$ cat src/rtl/bus_cycle_ctrl.sv
// bus_cycle_ctrl: 68000 bus cycle sequencer.
// Generates DTACK for internally timed ROM/RAM cycles, forwards peripheral
// DTACK for DUART/MFP/interrupt-acknowledge cycles and raises BERR when a
// cycle is not acknowledged within TIMEOUT_CYCLES clock edges.
module bus_cycle_ctrl #(
    parameter int unsigned ROM_WS         = 2,
    parameter int unsigned RAM_WS         = 0,
    parameter int unsigned TIMEOUT_CYCLES = 64
) (
    input  logic       CLK,
    input  logic       RST,
    input  logic       AS,
    input  logic       IACK,
    input  logic       ROMEN,
    input  logic       RAMEN,
    input  logic       DUARTEN,
    input  logic       MFPEN,
    input  logic       DUART_DTACK_IN,
    input  logic       MFP_DTACK_IN,
    output logic       DTACK,
    output logic       BERR,
    output logic       TIMEOUT_SEEN,
    output logic [7:0] ERR_COUNT
);

    // Bus cycle states
    localparam logic [1:0] S_IDLE = 2'd0;
    localparam logic [1:0] S_WAIT = 2'd1;
    localparam logic [1:0] S_ACK  = 2'd2;
    localparam logic [1:0] S_ERR  = 2'd3;

    // Cycle classes latched at cycle start
    localparam logic [1:0] C_INT      = 2'd0;
    localparam logic [1:0] C_DUART    = 2'd1;
    localparam logic [1:0] C_MFP      = 2'd2;
    localparam logic [1:0] C_UNMAPPED = 2'd3;

    localparam logic [3:0] ROM_WAIT = 4'(ROM_WS);
    localparam logic [3:0] RAM_WAIT = 4'(RAM_WS);
    localparam logic [7:0] TO_LIMIT = 8'(TIMEOUT_CYCLES);

    logic [1:0] r_state;
    logic [1:0] r_class;
    logic [3:0] r_wait_cnt;
    logic [7:0] r_to_cnt;
    logic       r_timeout_seen;
    logic [7:0] r_err_count;

    logic [1:0] w_state_next;
    logic [1:0] w_class_next;
    logic [3:0] w_wait_next;
    logic [7:0] w_to_next;
    logic [1:0] w_start_class;
    logic [3:0] w_start_wait;
    logic       w_ack_cond;
    logic       w_timeout;
    logic       w_enter_err;

    // Priority decode of the cycle class from IACK and the chip selects
    always_comb begin
        w_start_class = C_UNMAPPED;
        w_start_wait  = 4'd0;
        if (!IACK) begin
            w_start_class = C_MFP;
        end else if (!ROMEN) begin
            w_start_class = C_INT;
            w_start_wait  = ROM_WAIT;
        end else if (!RAMEN) begin
            w_start_class = C_INT;
            w_start_wait  = RAM_WAIT;
        end else if (!DUARTEN) begin
            w_start_class = C_DUART;
        end else if (!MFPEN) begin
            w_start_class = C_MFP;
        end
    end

    // Acknowledge condition for the latched class; only the peripheral
    // belonging to the cycle can terminate it
    always_comb begin
        w_ack_cond = 1'b0;
        case (r_class)
            C_INT:   w_ack_cond = (r_wait_cnt == 4'd1);
            C_DUART: w_ack_cond = !DUART_DTACK_IN;
            C_MFP:   w_ack_cond = !MFP_DTACK_IN;
            default: w_ack_cond = 1'b0;
        endcase
    end

    // r_to_cnt holds k on WAIT edge N+k, so BERR follows edge N+TIMEOUT_CYCLES
    assign w_timeout = (r_to_cnt == TO_LIMIT);

    // Next-state and counter update logic
    always_comb begin
        w_state_next = r_state;
        w_class_next = r_class;
        w_wait_next  = r_wait_cnt;
        w_to_next    = r_to_cnt;
        case (r_state)
            S_IDLE: begin
                if (!AS) begin
                    w_class_next = w_start_class;
                    w_wait_next  = w_start_wait;
                    w_to_next    = 8'd1;
                    if ((w_start_class == C_INT) && (w_start_wait == 4'd0)) begin
                        w_state_next = S_ACK;
                    end else begin
                        w_state_next = S_WAIT;
                    end
                end
            end
            S_WAIT: begin
                if (AS) begin
                    // CPU abandoned the cycle: no ack, no error
                    w_state_next = S_IDLE;
                end else if (w_ack_cond) begin
                    // Ack beats a timeout falling on the same edge
                    w_state_next = S_ACK;
                end else if (w_timeout) begin
                    w_state_next = S_ERR;
                end else begin
                    w_to_next = r_to_cnt + 8'd1;
                    if (r_wait_cnt != 4'd0) begin
                        w_wait_next = r_wait_cnt - 4'd1;
                    end
                end
            end
            S_ACK, S_ERR: begin
                if (AS) begin
                    w_state_next = S_IDLE;
                end
            end
            default: begin
                w_state_next = S_IDLE;
            end
        endcase
    end

    assign w_enter_err = (r_state == S_WAIT) && (w_state_next == S_ERR);

    // State and counter registers
    always_ff @(posedge CLK or negedge RST) begin
        if (!RST) begin
            r_state    <= S_IDLE;
            r_class    <= C_UNMAPPED;
            r_wait_cnt <= 4'd0;
            r_to_cnt   <= 8'd0;
        end else begin
            r_state    <= w_state_next;
            r_class    <= w_class_next;
            r_wait_cnt <= w_wait_next;
            r_to_cnt   <= w_to_next;
        end
    end

    // Sticky timeout flag and saturating error counter
    always_ff @(posedge CLK or negedge RST) begin
        if (!RST) begin
            r_timeout_seen <= 1'b0;
            r_err_count    <= 8'd0;
        end else if (w_enter_err) begin
            r_timeout_seen <= 1'b1;
            if (r_err_count != 8'hFF) begin
                r_err_count <= r_err_count + 8'd1;
            end
        end
    end

    // Outputs decoded from registered state only
    assign DTACK        = (r_state != S_ACK);
    assign BERR         = (r_state != S_ERR);
    assign TIMEOUT_SEEN = r_timeout_seen;
    assign ERR_COUNT    = r_err_count;

endmodule

$ cat config.mk
export PLATFORM = ihp-sg13g2
export DESIGN_NAME = bus_cycle_ctrl
export DESIGN_NICKNAME = d
export VERILOG_FILES = /design/src/rtl/bus_cycle_ctrl.sv
export SDC_FILE = /design/constraint.sdc
export NUM_CORES = 1
export LEC_CHECK = 0
export BUFFER_PORTS_ARGS = -buffer_cell sg13g2_buf_4
export CAP_MARGIN = 20
export CORE_MARGIN = 24
export CORE_UTILIZATION = 45
export DETAILED_ROUTE_END_ITERATION = 16
export PLACE_DENSITY_LB_ADDON = 0.2
export SETUP_SLACK_MARGIN = 0.2
export SLEW_MARGIN = 20
export SYNTH_ARGS = -nofsm -noshare
export SYNTH_HDL_FRONTEND = slang
export SYNTH_SLANG_ARGS = --single-unit
$ cat constraint.sdc
create_clock -name CLK -period 2.2 [get_ports CLK]
set_input_delay 0.44 -clock CLK [delete_from_list [all_inputs] [get_ports CLK]]
set_output_delay 0.44 -clock CLK [all_outputs]
set_load 0.01 [all_outputs]
==> impl_metrics.toml, run 1 <==
[synth]
ys_warn_count = 1
ys_top_cells_by_area = "dfrbpq_1 46%, mux2_1 6.1%, nand2_1 5.4%"
ys_seq_area_frac = 0.4586
synth_comb_area_leader = "simple AND/OR/NAND/NOR gates"
syn_nets = 177
synth_top_area_frac = 0.4586
syn-cell-area_um2 = 2671
synth_area_per_cell_um2 = 15.99
yosysTopAreaCell = "dfrbpq_1"
ys_ff_latch = 25
synth_compound_area_frac = 0.09372
synth-simple-area-share = 0.3315
synthMuxAreaShare = 0.06114
yosysUniqueCellTypes = 31
synth-xor-area-share = 0.01630
syn_inst = 167

[timing]
slew_violations = 0
min_period_ps = 1397
tightest_slew_ps = 366.1
finalSetupTns_ps = 0
setup_violations = 0
worst_clock_skew_ps = 2.888
rsz0062_at_grt = "false"
drv_fanout = 0
fin_hold_ws_ps = 305.7
max_clock_freq_mhz = 715.6
slew-limit-headroom = 0.8540
hold_violations = 0
finalCritPeriodShare = 0.6352

[clocking]
cts_root_buf = "buf_4"
cts_buffer_depth = 2
cts_made_buffers = 5
clk_latency_ps = 200
cts_tree = "done"
clock_sinks = 25
ctsResizeCount = 0
hold_buffers = 0
cts_setup_buffers = 0
htree_levels = 2
path_clk_slew_ps = 50

[final_layout]
final_cells = 196
area_growth_syn_to_layout_pct = 13.86
num_antenna_cells = 0
drive_gt1_frac = 0.1837
multi_input_area_um2 = 1343
fillers = 312
nNetsFinal = 205
register_area_um2 = 1225
final_cell_mix = "25 x dfrbpq_1, 25 x buf_4, 20 x nand2_1"

[power]
power_frac_clock = 0.165
power.leakage_uw = 0.1689
combPwrFrac = 0.211
seqPwrFrac = 0.625
power.density_nw_per_um2 = 381.1
vdd_drop_max_mv = 3.475
swShare = 0.2479
p_switching_uw = 287.3
p_int_uw = 871.3

[route]
finalWirelength_mm = 4.660
drc_errors = 0
firstDrtPassIters = 4
drt_iter0_drc = 66
via_count = 1212
ant_nets = 0
post_drt_wl_per_cell_um = 23.78
vias_per_cell = 6.184

[die]
tap_cells = 0
rows = 19
die_h_um = 125.0
coreArea_um2 = 5516
start_util = 0.4842
io_pins = 21
dieArea_um2 = 15640
fp.dieW_um = 125.0

[worst_setup_path]
critPathCaptureType = "register"
startpoint_type = "register"
worst_ep_arrival_time_ps = 1470
cp.required_ps = 2270
crit_family = "simple AND/OR/NAND/NOR gates"
critPathKind = "reg2reg"
slowest_delay_ps = 290
slowest_stage = "nand4_1"
cp_max_fo = 8
crit_buf_inv = 0
crit_chain = "nor4_2, nand4_1, o21ai_1, mux2_1, a22oi_1"

[global_routing]
grtUsageTotal = 0.04346
grt_max_degree = 9
grt_pass1_wl_mm = 7.660
use_metal2 = 0.1088
antenna_found_initial = 0
grt_use_metal4 = 0
grt.busiest_layer = "Metal2"
grt_pass1_vias = 1237
metal3_usage = 0.06948
overflow = 0

[placed_design]
portBuffers = 20
place_hpwl_mm = 3.642
dp_cells = 188
gp_congestion = 0.5206

[job]
max_cap_viol_count = 0

[hold_path]
hold_class = "reg2reg"

[outcome]
status = "finished, final reports clean"
logic make-up (layout without fill, tap and decap cells):
group	Yosys count	in the layout
AND/OR/NAND/NOR	91	91
XOR/XNOR	3	3
buffers and inverters	14	43
AO/OA/AOI/OAI	25	25
multiplexers	9	9
flip-flops	25	25
worst paths after layout:
path | start | to | slack [ps] | depth (start not counted)
max | r_to_cnt[1]$_DFFE_PN0P_ | r_to_cnt[0]$_DFFE_PN0P_ | 800 | 5
min | TIMEOUT_SEEN$_DFFE_PN0P_ | TIMEOUT_SEEN$_DFFE_PN0P_ | 310 | 2
max reg2reg | r_to_cnt[1]$_DFFE_PN0P_ | r_to_cnt[0]$_DFFE_PN0P_ | 800 | 5
min reg2reg | TIMEOUT_SEEN$_DFFE_PN0P_ | TIMEOUT_SEEN$_DFFE_PN0P_ | 310 | 2
max in group asynchronous | RST | ERR_COUNT[2]$_DFFE_PN0P_ | 1260 | 3
min in group asynchronous | RST | r_state[1]$_DFF_PN0_ | 450 | 1
final cells by class:
class	instances	share of cell area
multi-input combinational	128	0.4415
sequential	25	0.4027
timing repair buffer	27	0.1122
clock buffer	5	0.02387
inverter	8	0.01432
clock inverter	3	0.005370
through the flow:
stage / setup slack, ps / power [uW] / cell area, um2 / util
floorplan: 936.6 / 909.7 / 2671 / -
global placement: 737.3 / 971.2 / 2952 / 0.5352
detailed placement: 707.4 / 974.6 / 2952 / 0.5352
CTS: 800.7 / 1164 / 3041 / 0.5513
global route: 675.6 / 1220 / 3041 / 0.5513
finish: 802.6 / 1159 / 3041 / 0.5513
state kept, by name (all words and copies together), names as in the netlist:
name and cells:
r_class 2, r_state 2, r_to_cnt 8, ERR_COUNT 8
r_wait_cnt 4, TIMEOUT_SEEN 1
routing by layer:
| metal | wire length, um | vias up |
|---|---|---|
| Metal4 | 36 | 0 |
| Metal5 | 0 | - |
| Metal2 | 2498 | 545 |
| Metal3 | 2125 | 9 |
| Metal1 | - | 658 |
power groups by stage:
| stage | registers [uW] | clock network [uW] | logic, uW |
|---|---|---|---|
| 2_1_floorplan | 719 | 0 | 191 |
| 3_3_place_gp | 732 | 0 | 239 |
| 3_5_place_dp | 731 | 0 | 243 |
| 4_1_cts | 723 | 196 | 245 |
| 5_1_grt | 730 | 218 | 271 |
| 6_report | 724 | 191 | 244 |
cell usage after synthesis, drive strengths merged:
| master | count |
|---|---|
| nor4 | 2 |
| nor3 | 12 |
| nor2 | 12 |
| inv | 8 |
| a22oi | 2 |
| a21oi | 4 |
| mux2 | 9 |
| nand3 | 10 |
| or4 | 4 |
| a21o | 4 |
| o21ai | 15 |
| and2 | 2 |
| or2 | 4 |
| nand2 | 20 |
| nand3b | 1 |
| nand2b | 6 |
| nand4 | 7 |
| xor2 | 3 |
| buf | 6 |
| and3 | 3 |
| dfrbpq | 25 |
| nor2b | 7 |
| or3 | 1 |
tightest hold or removal path, cell delays in order, from the launching register on:
cell and delay, ps:
dfrbpq_1 190, inv_1 40, o21ai_1 50
Note: power is estimated with default switching activity, not from simulation.
==> run 2, diff against run 1 <==
Clock period 2.2 ns to 1.5 ns, I/O delays scaled along.
==> impl_metrics.toml, run 2 (synthesis results as in run 1) <==
[timing]
rsz0062_at_grt = "false"
setup_violations = 0
min_period_ps = 1223
drv_fanout = 0
finalCritPeriodShare = 0.8151
worst_clock_skew_ps = 3.980
slew_violations = 0
tightest_slew_ps = 229.0
max_clock_freq_mhz = 817.9
fin_hold_ws_ps = 242.7
slew-limit-headroom = 0.9087
hold_violations = 0
finalSetupTns_ps = 0

[die]
io_pins = 21
die_h_um = 125.0
dieArea_um2 = 15640
coreArea_um2 = 5516
start_util = 0.4842
rows = 19
tap_cells = 0
fp.dieW_um = 125.0

[route]
firstDrtPassIters = 4
post_drt_wl_per_cell_um = 23.44
drt_iter0_drc = 60
ant_nets = 0
highest_layer = "Metal4"
drc_errors = 0
finalWirelength_mm = 4.806
wl_metal3_mm = 2.244
wl_metal4_um = 23
vias_per_cell = 6.156
drt-metal2-wl_mm = 2.537
via_count = 1262

[final_layout]
num_antenna_cells = 0
nNetsFinal = 214
drive_gt1_frac = 0.1951
multi_input_area_um2 = 1344
area_growth_syn_to_layout_pct = 16.58
fillers = 305
register_area_um2 = 1225
final_cells = 205
final_cell_mix = "25 x dfrbpq_1, 25 x buf_4, 20 x nand2_1"

[clocking]
clk_latency_ps = 190
cts_root_buf = "buf_4"
htree_levels = 2
cts_made_buffers = 5
path_clk_slew_ps = 50
cts_buffer_depth = 2
cts_tree = "done"
hold_buffers = 0
clock_sinks = 25

[placed_design]
dp_cells = 192
place_hpwl_mm = 3.734
gp_congestion = 0.4991
portBuffers = 20

[worst_setup_path]
startpoint_type = "register"
worst_ep_arrival_time_ps = 1300
critPathCaptureType = "register"
critPathKind = "reg2reg"
cp.required_ps = 1580
cp_max_fo = 6

[global_routing]
grt_max_degree = 9
overflow = 0
grt_pass1_vias = 1292
grt_pass1_wl_mm = 7.862
antenna_found_initial = 0
grtUsageTotal = 0.04436

[power]
power.leakage_uw = 0.1662
vdd_drop_max_mv = 7.474
power.density_nw_per_um2 = 556.7

[outcome]
status = "finished, final reports clean"

[hold_path]
hold_class = "in2reg"

[job]
max_cap_viol_count = 0
run 2: cell count changes in the layout (fill, tap and decap cells not counted):
| cell | change |
|---|---|
| buf_2 | +3 |
| or2_2 | +1 |
| buf_1 | +6 |
| or2_1 | -1 |
run 2: layout make-up:
cell class,instances,area share
Timing Repair Buffer,36,0.1323
Multi-Input combinational cell,128,0.4318
Clock buffer,5,0.02331
Clock inverter,3,0.005245
Inverter,8,0.01399
Sequential cell,25,0.3934
run 2: timing repair:
action / in CTS / in global routing
gates resized for setup: 0 / 2
endpoints found under the setup margin: 0 / 12
setup buffers: 0 / 5
run 2: routing by layer:
layer | vias up | track usage
Metal5 | - | 0
Metal4 | 0 | 0
Metal3 | 14 | 0.07107
Metal2 | 568 | 0.1109
Metal1 | 680 | -
run 2: worst max-delay path, stage by stage, from the launching register on:
cell,delay (ps)
dfrbpq_1,220
nor4_2,130
nand4_1,120
buf_2,110
or2_2,200
nor3_2,140
mux2_1,190
run 2: power by group:
| group | internal [uW] | switching (uW) |
|---|---|---|
| Sequential | 999 | 52.8 |
| Combinational | 172 | 240 |
| Clock | 129 | 140 |
| Total | 1300 | 433 |
run 2: per-stage QoR:
stage,worst slack (ps),area (um2),power [uW],utilization
detailed placement,155.7,2983,1453,0.5408
floorplan,327.6,2671,1334,-
CTS,207.8,3072,1725,0.5569
global placement,122.0,2983,1441,0.5408
global route,176.7,3114,1817,0.5645
finish,277.4,3114,1733,0.5645
run 2: path summary, 6_finish.rpt:
check / startpoint / to / slack, ps / cells after the start
min in group asynchronous: RST / r_to_cnt[1]$_DFFE_PN0P_ / 320 / 1
worst max-delay path: r_to_cnt[2]$_DFFE_PN0P_ / ERR_COUNT[4]$_DFFE_PN0P_ / 280 / 6
worst max register to register: r_to_cnt[2]$_DFFE_PN0P_ / ERR_COUNT[4]$_DFFE_PN0P_ / 280 / 6
worst min register to register: TIMEOUT_SEEN$_DFFE_PN0P_ / TIMEOUT_SEEN$_DFFE_PN0P_ / 290 / 2
worst min-delay path: AS / r_state[0]$_DFF_PN0_ / 240 / 2
max in group asynchronous: RST / r_wait_cnt[0]$_DFFE_PN0P_ / 900 / 2
==> run 3, diff against run 2 <==
Clock period 1.5 ns to 1 ns, I/O delays scaled along.
==> impl_metrics.toml, run 3 (synthesis results as in run 1) <==
[timing]
tightest_slew_ps = 214.4
worst_clock_skew_ps = 4.797
slew-limit-headroom = 0.9145
min_period_ps = 1137
finalCritPeriodShare = 1.137
slew_violations = 0
drv_fanout = 0
rsz0062_at_grt = "true"
hold_violations = 0
max_clock_freq_mhz = 879.7
setup_violations = 22
fin_ws_ps = -136.7
finalSetupTns_ps = -1414

[worst_setup_path]
slowest_delay_ps = 190
cp_max_fo = 4
crit_chain = "nor4_2, nand4_1, buf_2, or2_1, buf_4, nor3_2, xor2_1"
ff2ff_setup_slack_ps = -140
startpoint_type = "register"
critPathKind = "reg2reg"
rr_startpoint = "r_to_cnt[3]$_DFFE_PN0P_"
slowest_stage = "dfrbpq_2"
critPathCaptureType = "register"
r2r-end = "ERR_COUNT[2]$_DFFE_PN0P_"
crit_end = "ERR_COUNT[2]$_DFFE_PN0P_"
crit_start = "r_to_cnt[3]$_DFFE_PN0P_"
cp.required_ps = 1070
reg2reg_depth = 7
worst_ep_arrival_time_ps = 1210

[route]
post_drt_wl_per_cell_um = 21.09
finalWirelength_mm = 5.357
ant_nets = 0
drt_iter0_drc = 63
drc_errors = 0
via_count = 1427
firstDrtPassIters = 4
vias_per_cell = 5.618

[final_layout]
drive_gt1_frac = 0.3346
num_antenna_cells = 0
register_area_um2 = 1246
final_cell_mix = "41 x buf_1, 26 x buf_4, 19 x nand2_1"
area_growth_syn_to_layout_pct = 41.98
final_common_cell = "buf_1"
multi_input_area_um2 = 1404
final_cells = 254
nNetsFinal = 263
fillers = 265

[clocking]
htree_levels = 2
path_clk_slew_ps = 50
cts_tree = "done"
clock_sinks = 25
cts_made_buffers = 5
cts_buffer_depth = 2
cts_root_buf = "buf_4"
clk_latency_ps = 200

[die]
rows = 19
dieArea_um2 = 15640
start_util = 0.4842
io_pins = 21
coreArea_um2 = 5516
tap_cells = 0
fp.dieW_um = 125.0
die_h_um = 125.0

[power]
power.density_nw_per_um2 = 793.0
vdd_drop_max_mv = 6.666
power.leakage_uw = 0.1374

[global_routing]
metal3_usage = 0.07312
grt.busiest_layer = "Metal2"
use_metal2 = 0.1254
grt_pass1_vias = 1453
grtUsageTotal = 0.04829
antenna_found_initial = 0
grt_max_degree = 9
grt_pass1_wl_mm = 8.654
overflow = 0
grt_use_metal4 = 0.0008870

[placed_design]
dp_cells = 237
gp_congestion = 0.5081
portBuffers = 20
place_hpwl_mm = 4.147

[outcome]
status = "complete, but fails checks"
violations = "negative setup slack"

[hold_path]
hold_class = "in2reg"

[job]
max_cap_viol_count = 0
## run 3: cell count changes in the layout (fill, tap and decap cells not counted), sizes merged
cell,previous run,this run
buf,41,90
## run 3: timing repair
action                                 CTS  global route
endpoints found under the hold margin    0             0
gates resized for setup                 21            16
setup endpoints to repair               31            34
pin swaps                               12            11
hold buffers                             0             0
setup buffers                            7             2
## run 3: metal layers
layer	wire length [um]	up-vias
Metal5	7	-
Metal4	166	2
Metal3	2197	42
Metal2	2986	602
Metal1	-	781
## run 3: where the power goes
group	internal (uW)	switching, uW	total (uW)
sequential	1510	54.5	1570
clock	194	219	413
combinational	555	470	1030
total	2260	743	3010
## run 3: through the flow
stage	cell area (um2)	total power (uW)	setup slack [ps]	hold WS, ps	utilization
3_5_place_dp	3415	2421	-130.0	287.1	0.6191
3_3_place_gp	3415	2399	-97.79	273.3	0.6191
2_1_floorplan	2738	2052	-100.9	252.7	-
4_1_cts	3649	2956	-132.7	127.1	0.6615
5_1_grt	3792	3154	-203.6	116.4	0.6875
6_report	3792	3007	-136.7	132.7	0.6875
## run 3: how the worst min path moves through the flow
stage | startpoint | to | slack (ps) | cells past startpoint
after floorplan | AS | r_state[0]$_DFF_PN0_ | 250 | 1
after global placement | TIMEOUT_SEEN$_DFFE_PN0P_ | TIMEOUT_SEEN$_DFFE_PN0P_ | 270 | 2
after detailed placement | TIMEOUT_SEEN$_DFFE_PN0P_ | TIMEOUT_SEEN$_DFFE_PN0P_ | 290 | 2
after CTS | AS | r_state[0]$_DFF_PN0_ | 130 | 2
after global routing | AS | r_state[0]$_DFF_PN0_ | 120 | 2
final | AS | r_state[0]$_DFF_PN0_ | 130 | 2
## run 3: worst max-delay path, delay by kind of cell, from the launching register on
kind	cells	cell delay, ps
xor+xnor	1	120
buf+inv	2	220
flops	1	190
simple gates	4	470
## run 3: area by class of cell
| cell class | instances | share of cell area |
|---|---|---|
| Multi-Input combinational cell | 128 | 0.3703 |
| Inverter | 8 | 0.01196 |
| Sequential cell | 25 | 0.3287 |
| Timing Repair Buffer | 85 | 0.2655 |
| Clock buffer | 5 | 0.01914 |
| Clock inverter | 3 | 0.004306 |
